<file path="src/rtl/mem_pkg.sv">
// Shared definitions for the byte-wide memory port arbiter: address width,
// IO region decode value and the response-owner encoding.
package mem_pkg;

    localparam int         ADDR_W    = 18;
    localparam logic [1:0] IO_REGION = 2'b11;

    typedef enum logic [1:0] {
        OWN_NONE = 2'd0,
        OWN_DC   = 2'd1,
        OWN_IC   = 2'd2
    } owner_t;

endpackage

</file>
<file path="src/rtl/mem_arbiter_if.sv">
// Bundle of requester, RAM-port and debug signals around mem_arbiter.
// slave = arbiter side, master = requesters plus RAM/IO side.
interface mem_arbiter_if
    import mem_pkg::*;
#(
    parameter int ADDR_W = mem_pkg::ADDR_W
) ();

    // Handshake: a requester raises get_en with addr (and write data) and holds
    // them unchanged until its out_en pulses; in that out_en cycle it may present
    // the next byte or drop get_en. out_en is a single-cycle strobe, one cycle
    // after the byte was issued, and read data is valid only while it is high.
    logic              rdy;
    logic              io_buffer_full;

    logic              dc_get_en;
    logic              dc_write;
    logic [ADDR_W-1:0] dc_addr;
    logic [7:0]        dc_wdata;
    logic              dc_out_en;
    logic [7:0]        dc_rdata;

    logic              ic_get_en;
    logic [ADDR_W-1:0] ic_addr;
    logic              ic_out_en;
    logic [7:0]        ic_rdata;

    logic [ADDR_W-1:0] ram_a;
    logic              ram_wr;
    logic [7:0]        ram_dout;
    logic [7:0]        ram_din;

    owner_t            dbg_resp_owner;

    modport slave (
        input  rdy, io_buffer_full,
        input  dc_get_en, dc_write, dc_addr, dc_wdata,
        output dc_out_en, dc_rdata,
        input  ic_get_en, ic_addr,
        output ic_out_en, ic_rdata,
        output ram_a, ram_wr, ram_dout,
        input  ram_din,
        output dbg_resp_owner
    );

    modport master (
        output rdy, io_buffer_full,
        output dc_get_en, dc_write, dc_addr, dc_wdata,
        input  dc_out_en, dc_rdata,
        output ic_get_en, ic_addr,
        input  ic_out_en, ic_rdata,
        input  ram_a, ram_wr, ram_dout,
        output ram_din,
        input  dbg_resp_owner
    );

endinterface

</file>
<file path="src/rtl/mem_arbiter.sv">
// Byte-per-cycle arbiter sharing one RAM/IO port between dcache and icache.
// Optional icache starvation guard is built when MEM_ARB_STARVE_GUARD_EN is defined.
module mem_arbiter
    import mem_pkg::*;
#(
    parameter int ADDR_W = mem_pkg::ADDR_W
`ifdef MEM_ARB_STARVE_GUARD_EN
    ,
    parameter int STARVE_LIMIT = 16
`endif
) (
    input  logic          clk,
    input  logic          rst,
    mem_arbiter_if.slave  bus
);

    owner_t resp_owner;
    owner_t resp_owner_nxt;
    owner_t grant;
    logic   io_block;
    logic   force_ic;

    // A dc write into the IO region waits while the IO FIFO is full; icache may proceed.
    always_comb begin
        io_block = bus.dc_write
                 && (bus.dc_addr[ADDR_W-1 -: 2] == IO_REGION)
                 && bus.io_buffer_full;
    end

`ifdef MEM_ARB_STARVE_GUARD_EN
    localparam int CNT_W = $clog2(STARVE_LIMIT + 1);

    logic [CNT_W-1:0] starve_cnt;

    // Saturates one past LIMIT-1 so the forced grant survives rdy=0 cycles.
    always_ff @(posedge clk or posedge rst) begin
        if (rst) begin
            starve_cnt <= '0;
        end else if (!bus.ic_get_en || (grant == OWN_IC)) begin
            starve_cnt <= '0;
        end else if (starve_cnt != CNT_W'(STARVE_LIMIT)) begin
            starve_cnt <= starve_cnt + CNT_W'(1);
        end
    end

    always_comb begin
        force_ic = bus.ic_get_en && (starve_cnt == CNT_W'(STARVE_LIMIT));
    end
`else
    always_comb begin
        force_ic = 1'b0;
    end
`endif

    // Grant decision doubles as the next response owner.
    always_comb begin
        grant = OWN_NONE;
        if (!rst && bus.rdy) begin
            if (force_ic) begin
                grant = OWN_IC;
            end else if (bus.dc_get_en && !io_block) begin
                grant = OWN_DC;
            end else if (bus.ic_get_en) begin
                grant = OWN_IC;
            end
        end
        resp_owner_nxt = grant;
    end

    always_ff @(posedge clk or posedge rst) begin
        if (rst) begin
            resp_owner <= OWN_NONE;
        end else begin
            resp_owner <= resp_owner_nxt;
        end
    end

    always_comb begin
        bus.ram_a    = '0;
        bus.ram_wr   = 1'b0;
        bus.ram_dout = 8'h00;
        case (grant)
            OWN_DC: begin
                bus.ram_a    = bus.dc_addr;
                bus.ram_wr   = bus.dc_write;
                bus.ram_dout = bus.dc_write ? bus.dc_wdata : 8'h00;
            end
            OWN_IC: begin
                bus.ram_a = bus.ic_addr;
            end
            default: begin
                bus.ram_a = '0;
            end
        endcase
    end

    // Strobes follow the registered owner, so each byte completes exactly one cycle after issue.
    always_comb begin
        bus.dc_out_en      = (resp_owner == OWN_DC);
        bus.ic_out_en      = (resp_owner == OWN_IC);
        bus.dc_rdata       = bus.ram_din;
        bus.ic_rdata       = bus.ram_din;
        bus.dbg_resp_owner = resp_owner;
    end

    a_one_strobe : assert property (@(posedge clk) disable iff (rst)
        !(bus.dc_out_en && bus.ic_out_en));

    a_dout_idle_zero : assert property (@(posedge clk) disable iff (rst)
        !bus.ram_wr |-> (bus.ram_dout == 8'h00));

endmodule
</file>
<file path="src/flat_wrapper.sv">
// flat-port wrapper written by rule: the top's interface ports become plain ports
module mem_arbiter_flat import mem_pkg::*;
#(
    parameter int ADDR_W = mem_pkg::ADDR_W

)
  (clk, rst, bus_rdy, bus_io_buffer_full, bus_dc_get_en, bus_dc_write, bus_dc_addr, bus_dc_wdata, bus_dc_out_en, bus_dc_rdata, bus_ic_get_en, bus_ic_addr, bus_ic_out_en, bus_ic_rdata, bus_ram_a, bus_ram_wr, bus_ram_dout, bus_ram_din, bus_dbg_resp_owner);
  mem_arbiter_if #(.ADDR_W(ADDR_W)) bus_i ();
  input  logic clk;
  input  logic rst;
  input wire logic [$bits(bus_i.rdy)-1:0] bus_rdy;
  input wire logic [$bits(bus_i.io_buffer_full)-1:0] bus_io_buffer_full;
  input wire logic [$bits(bus_i.dc_get_en)-1:0] bus_dc_get_en;
  input wire logic [$bits(bus_i.dc_write)-1:0] bus_dc_write;
  input wire logic [$bits(bus_i.dc_addr)-1:0] bus_dc_addr;
  input wire logic [$bits(bus_i.dc_wdata)-1:0] bus_dc_wdata;
  output wire logic [$bits(bus_i.dc_out_en)-1:0] bus_dc_out_en;
  output wire logic [$bits(bus_i.dc_rdata)-1:0] bus_dc_rdata;
  input wire logic [$bits(bus_i.ic_get_en)-1:0] bus_ic_get_en;
  input wire logic [$bits(bus_i.ic_addr)-1:0] bus_ic_addr;
  output wire logic [$bits(bus_i.ic_out_en)-1:0] bus_ic_out_en;
  output wire logic [$bits(bus_i.ic_rdata)-1:0] bus_ic_rdata;
  output wire logic [$bits(bus_i.ram_a)-1:0] bus_ram_a;
  output wire logic [$bits(bus_i.ram_wr)-1:0] bus_ram_wr;
  output wire logic [$bits(bus_i.ram_dout)-1:0] bus_ram_dout;
  input wire logic [$bits(bus_i.ram_din)-1:0] bus_ram_din;
  output wire logic [$bits(bus_i.dbg_resp_owner)-1:0] bus_dbg_resp_owner;
  assign bus_i.rdy = bus_rdy;
  assign bus_i.io_buffer_full = bus_io_buffer_full;
  assign bus_i.dc_get_en = bus_dc_get_en;
  assign bus_i.dc_write = bus_dc_write;
  assign bus_i.dc_addr = bus_dc_addr;
  assign bus_i.dc_wdata = bus_dc_wdata;
  assign bus_dc_out_en = bus_i.dc_out_en;
  assign bus_dc_rdata = bus_i.dc_rdata;
  assign bus_i.ic_get_en = bus_ic_get_en;
  assign bus_i.ic_addr = bus_ic_addr;
  assign bus_ic_out_en = bus_i.ic_out_en;
  assign bus_ic_rdata = bus_i.ic_rdata;
  assign bus_ram_a = bus_i.ram_a;
  assign bus_ram_wr = bus_i.ram_wr;
  assign bus_ram_dout = bus_i.ram_dout;
  assign bus_i.ram_din = bus_ram_din;
  assign bus_dbg_resp_owner = bus_i.dbg_resp_owner;
  mem_arbiter #(.ADDR_W(ADDR_W)) u_core (.clk(clk), .rst(rst), .bus(bus_i));
endmodule
</file>
<file path="config.mk">
export PLATFORM = ihp-sg13g2
export DESIGN_NAME = mem_arbiter_flat
export DESIGN_NICKNAME = d
export VERILOG_FILES = /design/src/rtl/mem_pkg.sv /design/src/rtl/mem_arbiter_if.sv /design/src/rtl/mem_arbiter.sv /design/src/flat_wrapper.sv
export SDC_FILE = /design/constraint.sdc
export NUM_CORES = 1
export LEC_CHECK = 0
export ABC_CLOCK_PERIOD_IN_PS = 1100
export BUFFER_PORTS_ARGS = -buffer_cell sg13g2_buf_2
export CAP_MARGIN = 20
export CELL_PAD_IN_SITES_DETAIL_PLACEMENT = 0
export CELL_PAD_IN_SITES_GLOBAL_PLACEMENT = 1
export CORE_ASPECT_RATIO = 0.8
export CORE_MARGIN = 20
export CORE_UTILIZATION = 18
export DETAILED_ROUTE_END_ITERATION = 7
export PLACE_DENSITY_LB_ADDON = 0.1
export SLEW_MARGIN = 20
export SYNTH_ARGS = -nofsm -noshare
export SYNTH_HDL_FRONTEND = slang
export SYNTH_SLANG_ARGS = --single-unit
</file>
<file path="constraint.sdc">
create_clock -name clk -period 1.1 [get_ports clk]
set_clock_uncertainty 0.15 [all_clocks]
set_input_delay 0.165 -clock clk [delete_from_list [all_inputs] [get_ports clk]]
set_output_delay 0.165 -clock clk [all_outputs]
set_load 0.01 [all_outputs]
</file>
<file path="ihp-sg13g2_excerpts/config.mk">
# From ihp-sg13g2/config.mk (excerpt)
# A value set with ?= is a default, which the design's own settings replace.
export DONT_USE_CELLS += \
sg13g2_lgcp_1 \
sg13g2_sighold \
sg13g2_slgcp_1 \
sg13g2_dfrbp_2
export MIN_ROUTING_LAYER    ?= Metal2
export MAX_ROUTING_LAYER    ?= Metal5
</file>
<file path="ihp-sg13g2_excerpts/tech.lef">
# From ihp-sg13g2/lef/sg13g2_tech.lef (excerpt)
LAYER Metal1
  TYPE ROUTING ;
  DIRECTION HORIZONTAL ;
  PITCH 0.42 ;
  WIDTH 0.16 ;
END Metal1
LAYER Metal2
  TYPE ROUTING ;
  DIRECTION VERTICAL ;
  PITCH 0.48 ;
  WIDTH 0.20 ;
END Metal2
LAYER Metal3
  TYPE ROUTING ;
  DIRECTION HORIZONTAL ;
  PITCH 0.42 ;
  WIDTH 0.20 ;
END Metal3
LAYER Metal4
  TYPE ROUTING ;
  DIRECTION VERTICAL ;
  PITCH 0.48 ;
  WIDTH 0.20 ;
END Metal4
LAYER Metal5
  TYPE ROUTING ;
  DIRECTION HORIZONTAL ;
  PITCH 0.42 ;
  WIDTH 0.20 ;
END Metal5
# From ihp-sg13g2/lef/sg13g2_stdcell.lef (excerpt)
SITE CoreSite
  CLASS CORE ;
  SIZE 0.48 BY 3.78 ;
END CoreSite
</file>
<file path="ihp-sg13g2_excerpts/setRC.tcl">
# From ihp-sg13g2/setRC.tcl (excerpt)
# kohm/um and pF/um, for estimates until the routed wires are extracted.
set_layer_rc -layer Metal2 -resistance 2.53519E-03 -capacitance 1.69121E-04
set_layer_rc -layer Metal3 -resistance 1.54329E-03 -capacitance 1.82832E-04
set_layer_rc -layer Metal4 -resistance 6.31424E-04 -capacitance 1.66454E-04
set_layer_rc -layer Metal5 -resistance 6.84051E-04 -capacitance 8.57431E-05
set_wire_rc -signal -resistance 2.07259E-03 -capacitance 1.73072E-04
set_wire_rc -clock -resistance 2.48603E-03 -capacitance 1.44812E-04
</file>
<file path="ihp-sg13g2_excerpts/cells.lib">
/* Excerpt of the cell library that the flow read, with its values unchanged. Cells: for some kinds
   of gate, the type with the most total area after synthesis (run 1). It also covers part of the
   worst setup path after synthesis (run 1). Some of that path's arcs have their delay table, with
   only the index points near the path's slews and loads. Further tables are examples, with their
   first few index points only. Other cells, attributes and tables are omitted. */
/* ihp-sg13g2/lib/sg13g2_stdcell_typ_1p20V_25C.lib */
library (sg13g2_stdcell_typ_1p20V_25C) {
  delay_model : table_lookup;
  capacitive_load_unit (1,pf);
  leakage_power_unit : "1pW";
  time_unit : "1ns";
  voltage_unit : "1V";
  nom_temperature : 25;
  nom_voltage : 1.2;
  operating_conditions (sg13g2_stdcell_typ_1p20V_25C) {
    process : 1;
    temperature : 25;
    voltage : 1.2;
  }
  power_lut_template (POWER_7x7ds1) {
    variable_1 : input_transition_time;
    variable_2 : total_output_net_capacitance;
  }
  lu_table_template (TIMING_DELAY_7x7ds1) {
    variable_1 : input_net_transition;
    variable_2 : total_output_net_capacitance;
  }
  cell (sg13g2_and2_2) {
    area : 10.8864;
    pin (X) {
      direction : "output";
      function : "(A*B)";
      timing () {
        related_pin : "B";
        timing_sense : positive_unate;
        timing_type : combinational;
        cell_fall (TIMING_DELAY_7x7ds1) {
          index_1 ("0.0186, 0.0966");
          index_2 ("0.001, 0.0468, 0.078");
          values ( \
            "0.074497, 0.139171, 0.174708", \
            "0.114146, 0.179688, 0.215261" \
          );
        }
      }
    }
    pin (A) {
      direction : "input";
      capacitance : 0.00253864;
      rise_capacitance : 0.00254264;
      fall_capacitance : 0.00253463;
    }
    pin (B) {
      direction : "input";
      capacitance : 0.00255322;
      rise_capacitance : 0.00261141;
      fall_capacitance : 0.00249503;
    }
  }
  cell (sg13g2_buf_1) {
    area : 7.2576;
    cell_leakage_power : 110.317;
    pin (X) {
      direction : "output";
      function : "A";
    }
    pin (A) {
      direction : "input";
      capacitance : 0.00226339;
      rise_capacitance : 0.00229273;
      fall_capacitance : 0.00223405;
    }
  }
  cell (sg13g2_buf_4) {
    area : 14.5152;
    pin (X) {
      direction : "output";
      function : "A";
      timing () {
        related_pin : "A";
        timing_sense : positive_unate;
        timing_type : combinational;
        cell_fall (TIMING_DELAY_7x7ds1) {
          index_1 ("0.0966, 0.174");
          index_2 ("0.001, 0.0936, 0.156");
          values ( \
            "0.0998451, 0.165055, 0.200625", \
            "0.124525, 0.191821, 0.227359" \
          );
        }
      }
    }
    pin (A) {
      direction : "input";
      capacitance : 0.00370215;
      rise_capacitance : 0.0038592;
      fall_capacitance : 0.00354511;
    }
  }
  cell (sg13g2_buf_8) {
    area : 23.5872;
    pin (X) {
      direction : "output";
      function : "A";
      timing () {
        related_pin : "A";
        timing_sense : positive_unate;
        timing_type : combinational;
        cell_fall (TIMING_DELAY_7x7ds1) {
          index_1 ("0.0186, 0.0966");
          index_2 ("0.001, 0.1872");
          values ( \
            "0.0630408, 0.128584", \
            "0.100198, 0.166951" \
          );
        }
      }
    }
    pin (A) {
      direction : "input";
      capacitance : 0.00856578;
      rise_capacitance : 0.00870885;
      fall_capacitance : 0.00842272;
    }
  }
  cell (sg13g2_dfrbpq_1) {
    area : 48.9888;
    cell_leakage_power : 510.516;
    pin (Q) {
      direction : "output";
      function : "IQ";
    }
    pin (CLK) {
      direction : "input";
      capacitance : 0.00276968;
      rise_capacitance : 0.00296935;
      fall_capacitance : 0.00253673;
    }
    pin (D) {
      direction : "input";
      capacitance : 0.00141962;
      rise_capacitance : 0.00140953;
      fall_capacitance : 0.00142972;
    }
    pin (RESET_B) {
      direction : "input";
      capacitance : 0.00508666;
      rise_capacitance : 0.00509659;
      fall_capacitance : 0.00507838;
    }
    ff (IQ,IQN) {
      clear : "RESET_B'";
      clocked_on : "CLK";
      next_state : "D";
    }
  }
  cell (sg13g2_nand4_1) {
    area : 10.8864;
    cell_leakage_power : 91.5718;
    pin (Y) {
      direction : "output";
      function : "!(A*B*C*D)";
      timing () {
        related_pin : "D";
        timing_sense : negative_unate;
        timing_type : combinational;
        cell_fall (TIMING_DELAY_7x7ds1) {
          index_1 ("0.0186, 0.0966, 0.174");
          index_2 ("0.001, 0.0234");
          values ( \
            "0.0829563, 0.26089", \
            "0.108794, 0.289985", \
            "0.1265, 0.313436" \
          );
        }
      }
      internal_power () {
        related_pin : "D";
        rise_power (POWER_7x7ds1) {
          index_1 ("0.0186, 0.0966, 0.174");
          index_2 ("0.001, 0.0234");
          values ( \
            "0.00263713, 0.00259477", \
            "0.00240867, 0.00250077", \
            "0.00243424, 0.00243788" \
          );
        }
      }
    }
    pin (A) {
      direction : "input";
      capacitance : 0.00287103;
      rise_capacitance : 0.00290247;
      fall_capacitance : 0.00283958;
    }
    pin (B) {
      direction : "input";
      capacitance : 0.00301034;
      rise_capacitance : 0.00310698;
      fall_capacitance : 0.00291369;
    }
    pin (C) {
      direction : "input";
      capacitance : 0.00302907;
      rise_capacitance : 0.00313842;
      fall_capacitance : 0.00291972;
    }
    pin (D) {
      direction : "input";
      capacitance : 0.00299934;
      rise_capacitance : 0.00312127;
      fall_capacitance : 0.00287742;
    }
  }
  cell (sg13g2_o21ai_1) {
    area : 9.072;
    cell_leakage_power : 126.64;
    pin (Y) {
      direction : "output";
      function : "!((A1+A2)*B1)";
      timing () {
        related_pin : "A1";
        timing_sense : negative_unate;
        timing_type : combinational;
        cell_rise (TIMING_DELAY_7x7ds1) {
          index_1 ("0.0186, 0.0966, 0.174");
          index_2 ("0.001, 0.0234");
          values ( \
            "0.0668415, 0.223627", \
            "0.0953483, 0.256032", \
            "0.113884, 0.283765" \
          );
        }
      }
      internal_power () {
        related_pin : "B1";
        rise_power (POWER_7x7ds1) {
          index_1 ("0.0186, 0.0966");
          index_2 ("0.001, 0.0234, 0.039");
          values ( \
            "0.00172614, 0.00224959, 0.00224182", \
            "0.00156982, 0.00200902, 0.00204874" \
          );
        }
      }
    }
    pin (A1) {
      direction : "input";
      capacitance : 0.00337155;
      rise_capacitance : 0.00346418;
      fall_capacitance : 0.00327892;
    }
    pin (A2) {
      direction : "input";
      capacitance : 0.0033406;
      rise_capacitance : 0.00352754;
      fall_capacitance : 0.00315366;
    }
    pin (B1) {
      direction : "input";
      capacitance : 0.00320963;
      rise_capacitance : 0.00329962;
      fall_capacitance : 0.00311964;
    }
  }
}
</file>
; Use of the excerpt's cells after synthesis (run 1)
[synth_cell_usage]
columns = lib_cell, count, area_um2
row1 = nand4_1, 19, 206.8
row2 = o21ai_1, 18, 163.3
row3 = buf_1, 20, 145.2
row4 = dfrbpq_1, 2, 98.0
row5 = buf_8, 2, 47.2
row6 = buf_4, 2, 29.0
row7 = and2_2, 1, 10.9
row8 = types not in the excerpt (9), 39, 355.6
row9 = all cells, 103, 1056.0

; Cell delays on the worst setup path before layout (run 1)
; No wires, ideal clock.
[synth_path_start]
path_kind = input to output
input_arrival_ns = 0.1650
[synth_path_arcs]
columns = lib_cell, arc, edges, input_slew_ns, fanout, load_pF, cell_delay_ns, out_arrival_ns
row1 = nand4_1, D->Y, rise->fall, 0.0000, 2, 0.0060, 0.1163, 0.2813
row2 = buf_4, A->X, fall->fall, 0.1022, 10, 0.0284, 0.1210, 0.4023
row3 = and2_2, B->X, fall->fall, 0.0388, 2, 0.0168, 0.1072, 0.5095
row4 = buf_8, A->X, fall->fall, 0.0424, 10, 0.0328, 0.0856, 0.5951
row5 = o21ai_1, A1->Y, fall->rise, 0.0285, 1, 0.0100, 0.1337, 0.7288
[synth_capture]
t_arrival_ns = 0.7288
t_required_ns = 0.7850
path_slack_ns = 0.0562

==> metrics.txt, run 1 <==
status complete, but fails checks; failing checks setup timing; Seq pwr share 21.8%; global-route Metal2 utilization 13.9%; max cap viols 0; fillers roughly 380; Metal3 global-route usage about 6.4%; Tap Count 0; share of cells above drive strength 1 56.1%; initial antenna violation count 0; CP Launch Type primary input; cell internal pwr about 350 µW; measured slew at the worst slew-check pin 151 ps; PwrDens 219 nW/µm²; Gate power share approximately 51%; CTS tree done; # IOs 106; Layout area overhead 103%; drt first pass iters 4; Reg area 98.0 µm²; fmax 847 MHz; clock share of power about 27%; Cells after DPL 177; die height roughly 110 µm; Crit Path Category primary input to output pin; cts bufs inserted 3; max-fanout violation count 0; CTS root buf buf_4; Yosys cell types 16; Die W between 100 and 150 µm; yosys warns 1; RSZ-0062 raised after global routing true; antenna fix cells 0; crit share post-route 107%; wire per inst 26.8 µm; first-pass GRT wire length about 7600 µm; largest area contributor in the netlist nand4_1; clk slew on worst S/H paths 20 ps; Clock Path Buffers 2; GRT busiest layer Metal2; DR DRC count 0; antenna viol nets, final 0; Net Sw Power between 100 and 150 µW; Worst setup EP type output pin; footprint of the multi-input gates approximately 700 µm²; Final GP Congestion 0.579; Avg Cell Area, Syn 10.3 µm²; gr usage total 4.89%; worst endpoint required time just under 800 ps; Initial Utilization 19.2%; top cell type's share of synthesized area 19.6%; synth top area cells nand4_1 (20%), nand3_1 (15%), o21ai_1 (15%); maximum VDD drop 0.00148 V; vias in the first global route slightly above 1000; DRT iter0 DRCs 38; IO buf count 81; CP max FO 6; Hold Path Class primary input to async pin; design area 2140 µm²; placed inst area 1810 µm²; switch share 25.7%; CTS Sinks 2; PnR worst setup slack -80.8 ps; syn nets roughly 160; Yosys reg bits 2; Finished Layout Cells around 190; max reg flops 2; Layout Nets between 200 and 250; fin. max-slew vios 0; die area 13600 µm²; Synth Cell Area 1060 µm²; endpoints failing setup 26; crit path DAT ~870 ps; largest net degree at the start of global routing 9; Metal4 Usage GRT 0.135%; Final Hold Fails 0; core area about 5500 µm²; # rows 17; hpwl dp between 4000 and 5000 µm; DR vias a little under 1000; H-tree Lvls 1; total routed wirelength roughly 5000 µm; total grt overflow 0; P_leak 0.227 µW; Seq/Total Area, Yosys 9.28%; Slew HR 94.0%; Final min period 1180 ps; Synth Instances 103; detailed-route vias per instance 5.22
## layer usage
| metal | wire length, µm | up-vias |
|---|---|---|
| Metal1 | - | 526 |
| Metal2 | 3040 | 440 |
| Metal3 | 1960 | 10 |
| Metal4 | 14 | 0 |
| Metal5 | 0 | - |
## logic make-up (layout without fill, tap and decap cells)
logic type	count (synthesis)	in the layout	synth area share, %
AO/OA/AOI/OAI	18	18	15.5
buffers and inverters	30	114	25.8
flip-flops	2	2	9.28
AND/OR/NAND/NOR	53	53	49.5
## critical path, cell delays in order
cell	delay (ps)
buf_16	50
nor2b_2	150
buf_8	120
buf_8	70
nand3_1	80
o21ai_1	120
buf_2	120
## synthesized netlist by cell type
cell      instances
buf_1            20
nand4_1          19
nand3_1          18
o21ai_1          18
and2_1            9
buf_2             5
buf_4             2
buf_8             2
dfrbpq_1          2
nor2b_1           2
and2_2            1
and4_1            1
inv_1             1
nand2_1           1
nor2_1            1
nor2b_2           1
## timing repair
item | CTS | global route
pin swaps | 34 | 18
hold endpoints to repair | 0 | 0
endpoints found under the setup margin | 26 | 27
setup buffers | 4 | 3
resized for setup | 10 | 11
hold buffers | 0 | 0
## worst max-delay path by stage
| stage | endpoint | slack, ps | start | cells past startpoint |
|---|---|---|---|---|
| finish | bus_ram_a[17] | -80 | bus_rdy | 7 |
| global route | bus_ram_a[17] | -130 | bus_rdy | 7 |
| CTS | bus_ram_a[13] | -70 | bus_rdy | 7 |
| detailed placement | bus_ram_a[15] | -110 | bus_dc_addr[17] | 7 |
| global placement | bus_ram_a[11] | -100 | bus_dc_addr[17] | 7 |
| floorplan | bus_ram_a[0] | 60 | bus_io_buffer_full | 5 |
## placed cells by master, fill, tap and decap left out
| cell | Yosys | routed |
|---|---|---|
| inv_1 | 1 | 1 |
| and4_1 | 1 | 1 |
| nand4_1 | 19 | 19 |
| buf_1 | 20 | 10 |
| buf_4 | 2 | 5 |
| buf_16 | 0 | 4 |
| buf_2 | 5 | 82 |
| nor2b_1 | 2 | 2 |
| and2_2 | 1 | 1 |
| nand2_1 | 1 | 1 |
| dfrbpq_1 | 2 | 2 |
| buf_8 | 2 | 12 |
| nor2_1 | 1 | 1 |
| o21ai_1 | 18 | 18 |
| nand3_1 | 18 | 18 |
| nor2b_2 | 1 | 1 |
| and2_1 | 9 | 9 |
## power groups by stage
| stage | sequential (µW) | combinational (µW) | clock [µW] |
|---|---|---|---|
| after CTS | 102 | 219 | 130 |
| after detailed placement | 103 | 198 | 0 |
| after global routing | 103 | 258 | 134 |
| final | 102 | 241 | 126 |
| after global placement | 103 | 197 | 0 |
| after floorplan | 103 | 95.1 | 0 |
## cell type report
cell class                      count  area share [%]
Multi-Input combinational cell     71            32.0
Timing Repair Buffer              110            61.1
Inverter                            1           0.254
Clock buffer                        3            2.03
Sequential cell                     2            4.57
## per-stage QoR
stage          TNS [ps]  utilization (%)  setup WS (ps)  power [µW]  hold WS (ps)
6_report          -1320             39.0          -80.8         469           157
5_1_grt           -2570             39.0           -128         495           180
4_1_cts           -1290             36.2          -71.1         451           155
3_5_place_dp      -1970             32.9           -114         301           180
3_3_place_gp      -1810             32.9           -101         300           180
2_1_floorplan         0                -           56.2         199           166
Power figures use the tool's default switching activity.
==> run 2: changes to the inputs <==
--- a/config.mk
+++ b/config.mk
@@ -7,11 +7,9 @@
 export LEC_CHECK = 0
 export ABC_CLOCK_PERIOD_IN_PS = 1100
 export BUFFER_PORTS_ARGS = -buffer_cell sg13g2_buf_2
-export CAP_MARGIN = 20
 export CELL_PAD_IN_SITES_DETAIL_PLACEMENT = 0
 export CELL_PAD_IN_SITES_GLOBAL_PLACEMENT = 1
 export CORE_ASPECT_RATIO = 0.8
-export CORE_MARGIN = 20
 export CORE_UTILIZATION = 18
 export DETAILED_ROUTE_END_ITERATION = 7
 export PLACE_DENSITY_LB_ADDON = 0.1
==> run 2 against run 1 <==
Against the previous run: the flow still finishes with violations (setup timing); sequential power hardly changed; routed wire length fell by 1.7%; critical path type unchanged; sequential share of layout area fell by 0.11 points; hold slack worse by 12 ps; core utilization increased by 1.2 points; critical endpoint is now bus_ram_a[5]; global-route usage up 0.29 points; first-iteration DRC count down 2.6%; maximum frequency down 0.22%; cell count rose by 1.6%.
==> metrics.txt, run 2 (synthesized netlist as in run 1, its figures left out) <==
core area 5460 µm² (was 5490 µm²); share of cells above drive strength 1 56.8% (was 56.1%); # rows 17 (unchanged); wire per inst 25.9 µm (was 26.8 µm); H-tree Lvls 1 (unchanged); fmax 845 MHz (was 847 MHz); Layout area overhead 108% (was 103%); Final min period 1180 ps (about the same); clock share of power 26.2% (was 26.9%); CP Launch Type primary input (unchanged); die area 12500 µm² (was 13600 µm²); cts bufs inserted 3 (unchanged); Cells after DPL 180 (was 177); endpoints failing setup 27 (was 26); DR DRC count 0 (unchanged); Net Sw Power 124 µW (was 121 µW); DR vias 998 (was 976); max reg flops 2 (unchanged); Final GP Congestion 0.523 (was 0.579); Crit Path Category primary input to output pin (unchanged); most frequent cells in the layout buf_2 (81), nand4_1 (19), o21ai_1 (18), nand3_1 (18), buf_8 (16) (was buf_2 (82), nand4_1 (19), o21ai_1 (18), nand3_1 (18), buf_8 (12)); initial antenna violation count 0 (unchanged); detailed-route vias per instance 5.25 (was 5.22); CP max FO 6 (unchanged); largest net degree at the start of global routing 9 (unchanged); Hold Buf Count CTS 0 (unchanged); fin. max-slew vios 0 (unchanged); failing checks setup timing (unchanged); crit path DAT 870 ps (about the same); DRT iter0 DRCs 37 (was 38); Worst setup EP type output pin (unchanged); first-pass GRT wire length 7350 µm (was 7580 µm); clk slew on worst S/H paths 20 ps (about the same); Clock Path Buffers 2 (unchanged); gr usage total 5.18% (was 4.89%); CTS Sinks 2 (unchanged); max cap viols 0 (unchanged); Slew HR 93.7% (was 94.0%); Gate power share 52.6% (was 51.3%); PnR worst setup slack -83.3 ps (was -80.8 ps); Seq pwr share 21.2% (was 21.8%); die height 104 µm (was 109 µm); antenna viol nets, final 0 (unchanged); measured slew at the worst slew-check pin 158 ps (was 151 ps); commonest non-fill, non-tap cell in the layout buf_2 (unchanged); hpwl dp 4210 µm (was 4260 µm); Final Hold Fails 0 (unchanged); status complete, but fails checks (unchanged); vias in the first global route 1003 (was 1015); maximum VDD drop 0.00333 V (was 0.00148 V); antenna fix cells 0 (unchanged); drt first pass iters 3 (was 4); crit share post-route 108% (was 107%); total routed wirelength 4930 µm (was 5010 µm); P_leak 0.222 µW (was 0.227 µW); Tap Count 0 (unchanged); max-fanout violation count 0 (unchanged); RSZ-0062 raised after global routing true (unchanged); # IOs 106 (unchanged); worst endpoint required time 780 ps (about the same); Hold Path Class primary input to flop (was primary input to async pin); Layout Nets 251 (was 248); switch share 25.7% (about the same); cell internal pwr 359 µW (was 349 µW); PwrDens 220 nW/µm² (was 219 nW/µm²); IO buf count 81 (unchanged); Initial Utilization 19.3% (was 19.2%); Die W 121 µm (was 126 µm); Final TNS setup -1410 ps (was -1320 ps); Place WS -131 ps (was -114 ps); fillers 378 (was 384); Finished Layout Cells 190 (was 187); CTS root buf buf_4 (unchanged); total grt overflow 0 (unchanged); CTS tree done (unchanged)
==> run 2: cell types whose count changed in the layout (fill, tap and decap cells not counted), sizes merged <==
cell,change
buf,+3
==> run 2: repair_timing <==
item                       CTS  global route
resized for setup           26             1
setup endpoints to repair   26            27
setup buffers                7             0
pin swaps                   38             6
cloned                       0             0
==> run 2: area by class of cell <==
class	instances	area, µm²	area share, %
repair buffers	113	1360	62.1
multi-input cells	71	686	31.2
flip-flops and latches	2	98.0	4.46
clock buffers	3	43.5	1.98
inverters	1	5.44	0.248
==> run 2: critical path: stages <==
cell and delay (ps):
buf_8 50, nand4_1 160, and2_2 190, buf_8 100, o21ai_1 100, buf_2 110
==> run 2: power by group through the flow <==
stage,logic (µW),clock network [µW],registers [µW]
global placement,192,0,103
global route,273,140,103
CTS,251,130,102
floorplan,95.1,0,103
finish,254,127,102
detailed placement,194,0,103
==> run 2: worst paths after layout <==
| path | depth (start not counted) | start | end |
|---|---|---|---|
| worst max-delay path | 6 | bus_io_buffer_full | bus_ram_a[5] |
| worst min-delay path | 4 | bus_ic_get_en | u_core.bus.dbg_resp_owner[1]$_DFF_PP0_ |
| max in group asynchronous | 3 | rst | u_core.bus.dbg_resp_owner[1]$_DFF_PP0_ |
| min in group asynchronous | 3 | rst | u_core.bus.dbg_resp_owner[0]$_DFF_PP0_ |
==> run 2: per-layer routing <==
layer	routed length [µm]	GRT usage, %	up-vias
Metal3	1940	6.93	6
Metal5	0	0	-
Metal4	13	0.0373	0
Metal2	2980	14.6	455
Metal1	-	-	537
==> run 2: per-stage QoR <==
| stage | hold WS [ps] | power (µW) | cell area [µm²] | utilization, % |
|---|---|---|---|---|
| after floorplan | 166 | 199 | 1060 | - |
| final | 145 | 483 | 2200 | 40.2 |
| after CTS | 143 | 484 | 2180 | 40.0 |
| after detailed placement | 180 | 298 | 1800 | 33.0 |
| after global routing | 155 | 516 | 2200 | 40.2 |
| after global placement | 180 | 295 | 1800 | 33.0 |
==> run 3: changes to the inputs <==
--- a/config.mk
+++ b/config.mk
@@ -11,8 +11,9 @@
 export CELL_PAD_IN_SITES_GLOBAL_PLACEMENT = 1
 export CORE_ASPECT_RATIO = 0.8
 export CORE_UTILIZATION = 18
+export CTS_CLUSTER_DIAMETER = 40
 export DETAILED_ROUTE_END_ITERATION = 7
-export PLACE_DENSITY_LB_ADDON = 0.1
+export PLACE_DENSITY = 0.84
 export SLEW_MARGIN = 20
 export SYNTH_ARGS = -nofsm -noshare
 export SYNTH_HDL_FRONTEND = slang
==> run 3 against run 2 <==
Against the previous run: routed wire length down 6.2%; clock power hardly changed; critical path depth increased by 1; critical endpoint is now bus_ram_dout[3]; sequential cell count is the same; sequential power about the same; non-clock buffer count fell by 1; total power down 6.8%; core utilization fell by 3.0 points; final area shrank 7.3%; global-route usage down 0.35 points; the run still ends with setup timing unresolved; count of clock-buffer cells in the layout is the same; largest power group unchanged.
==> metrics.txt, run 3 (synthesized netlist as in run 1, its figures left out) <==
status complete, but fails checks (unchanged); failing checks setup timing (unchanged); gr usage total 4.84% (was 5.18%); CTS root buf buf_4 (unchanged); Slew HR 94.7% (was 93.7%); first-pass GRT wire length 6790 µm (was 7350 µm); Tap Count 0 (unchanged); hpwl dp 4000 µm (was 4210 µm); fmax 835 MHz (was 845 MHz); DRT Metal2 WL 2570 µm (was 2980 µm); crit path DAT 880 ps (was 870 ps); DRT iter0 DRCs 40 (was 37); measured slew at the worst slew-check pin 133 ps (was 158 ps); worst endpoint required time 780 ps (about the same); WL Metal3 2010 µm (was 1940 µm); max cap viols 0 (unchanged); initial antenna violation count 0 (unchanged); detailed-route vias per instance 5.05 (was 5.25); fin. max-slew vios 0 (unchanged); Final GP Congestion 0.577 (was 0.523); CP max FO 8 (was 6); Final min period 1200 ps (was 1180 ps); Place WS -109 ps (was -131 ps); Pwr Total 451 µW (was 483 µW); share of cells above drive strength 1 56.1% (was 56.8%); DR vias 955 (was 998); crit path from bus_rdy (was bus_io_buffer_full); max reg flops 2 (unchanged); PnR worst setup slack -97.0 ps (was -83.3 ps); Hold Buf Count CTS 0 (unchanged); Worst setup EP type output pin (unchanged); cts bufs inserted 3 (unchanged); wire per inst 24.5 µm (was 25.9 µm); # rows 17 (unchanged); Final Hold Fails 0 (unchanged); drt first pass iters 4 (was 3); H-tree Lvls 1 (unchanged); Clock Path Buffers 2 (unchanged); footprint of the multi-input gates 686 µm² (unchanged); Cells after DPL 184 (was 180); total routed wirelength 4630 µm (was 4930 µm); P_leak 0.224 µW (was 0.222 µW); # IOs 106 (unchanged); largest net degree at the start of global routing 9 (unchanged); Finished Layout Cells 189 (was 190); endpoints failing setup 26 (was 27); clk slew on worst S/H paths 20 ps (about the same); CTS tree done (unchanged); core area 5460 µm² (unchanged); die area 12500 µm² (unchanged); vias in the first global route 1010 (was 1003); antenna fix cells 0 (unchanged); maximum VDD drop 0.00373 V (was 0.00333 V); Layout area overhead 92.8% (was 108%); Layout Nets 250 (was 251); Initial Utilization 19.3% (unchanged); Die W 121 µm (unchanged); post-layout util 37.3% (was 40.2%); total grt overflow 0 (unchanged); RSZ-0062 raised after global routing true (unchanged); most frequent cells in the layout buf_2 (87), nand4_1 (19), o21ai_1 (18), nand3_1 (18) (was buf_2 (81), nand4_1 (19), o21ai_1 (18), nand3_1 (18), buf_8 (16)); die height 104 µm (unchanged); crit share post-route 109% (was 108%); IO buf count 81 (unchanged); Hold Path Class primary input to async pin (was primary input to flop); commonest non-fill, non-tap cell in the layout buf_2 (unchanged); PwrDens 221 nW/µm² (was 220 nW/µm²); Metal4 wire length 44 µm (was 13 µm); DR DRC count 0 (unchanged); CP Launch Type primary input (unchanged); antenna viol nets, final 0 (unchanged); max-fanout violation count 0 (unchanged); Reg area 98.0 µm² (unchanged); Crit Path Category primary input to output pin (unchanged); fillers 399 (was 378); CTS Sinks 2 (unchanged)
run 3: per-stage QoR:
| step | setup TNS, ps | cell area (µm²) | hold slack [ps] |
|---|---|---|---|
| 5_1_grt | -3520 | 2040 | 179 |
| 3_3_place_gp | -1760 | 1850 | 180 |
| 6_report | -1880 | 2040 | 157 |
| 3_5_place_dp | -1990 | 1850 | 180 |
| 4_1_cts | -1740 | 1980 | 158 |
| 2_1_floorplan | 0 | 1060 | 166 |
run 3: worst max-delay path by stage:
stage                     slack [ps]         endpoint
after CTS                        -90    bus_ram_a[10]
after floorplan                   60     bus_ram_a[0]
after global routing            -170     bus_ram_a[3]
final                           -100  bus_ram_dout[3]
after global placement          -100    bus_ram_a[10]
after detailed placement        -110    bus_ram_a[15]
run 3: cell type report:
| type | count | area share [%] |
|---|---|---|
| sequential | 2 | 4.81 |
| clock buffer | 3 | 2.14 |
| inverter | 1 | 0.267 |
| multi-input combinational | 71 | 33.7 |
| timing repair buffer | 112 | 59.1 |
run 3: what timing repair did:
item / CTS / global route
pin swaps: 11 / 4
hold endpoints to repair: 0 / 0
gates cloned: 0 / 0
setup endpoints to repair: 25 / 27
setup buffers: 1 / 1
resized for setup: 7 / 3
run 3: routing by layer:
layer	track usage (%)	vias up	share of wire, %
Metal2	12.4	412	56
Metal3	7.46	10	44
Metal5	0	-	0
Metal1	-	533	-
Metal4	0	0	0.95
run 3: worst max-delay path, stage by stage:
cell and delay [ps]:
buf_16 50, nor2b_2 130, buf_1 90, and4_1 180
buf_8 100, and2_1 90, buf_2 80
run 3: power breakdown:
group	switching [µW]	internal, µW
combinational	87.2	131
clock	30.8	98.6
sequential	0.809	101
total	119	331
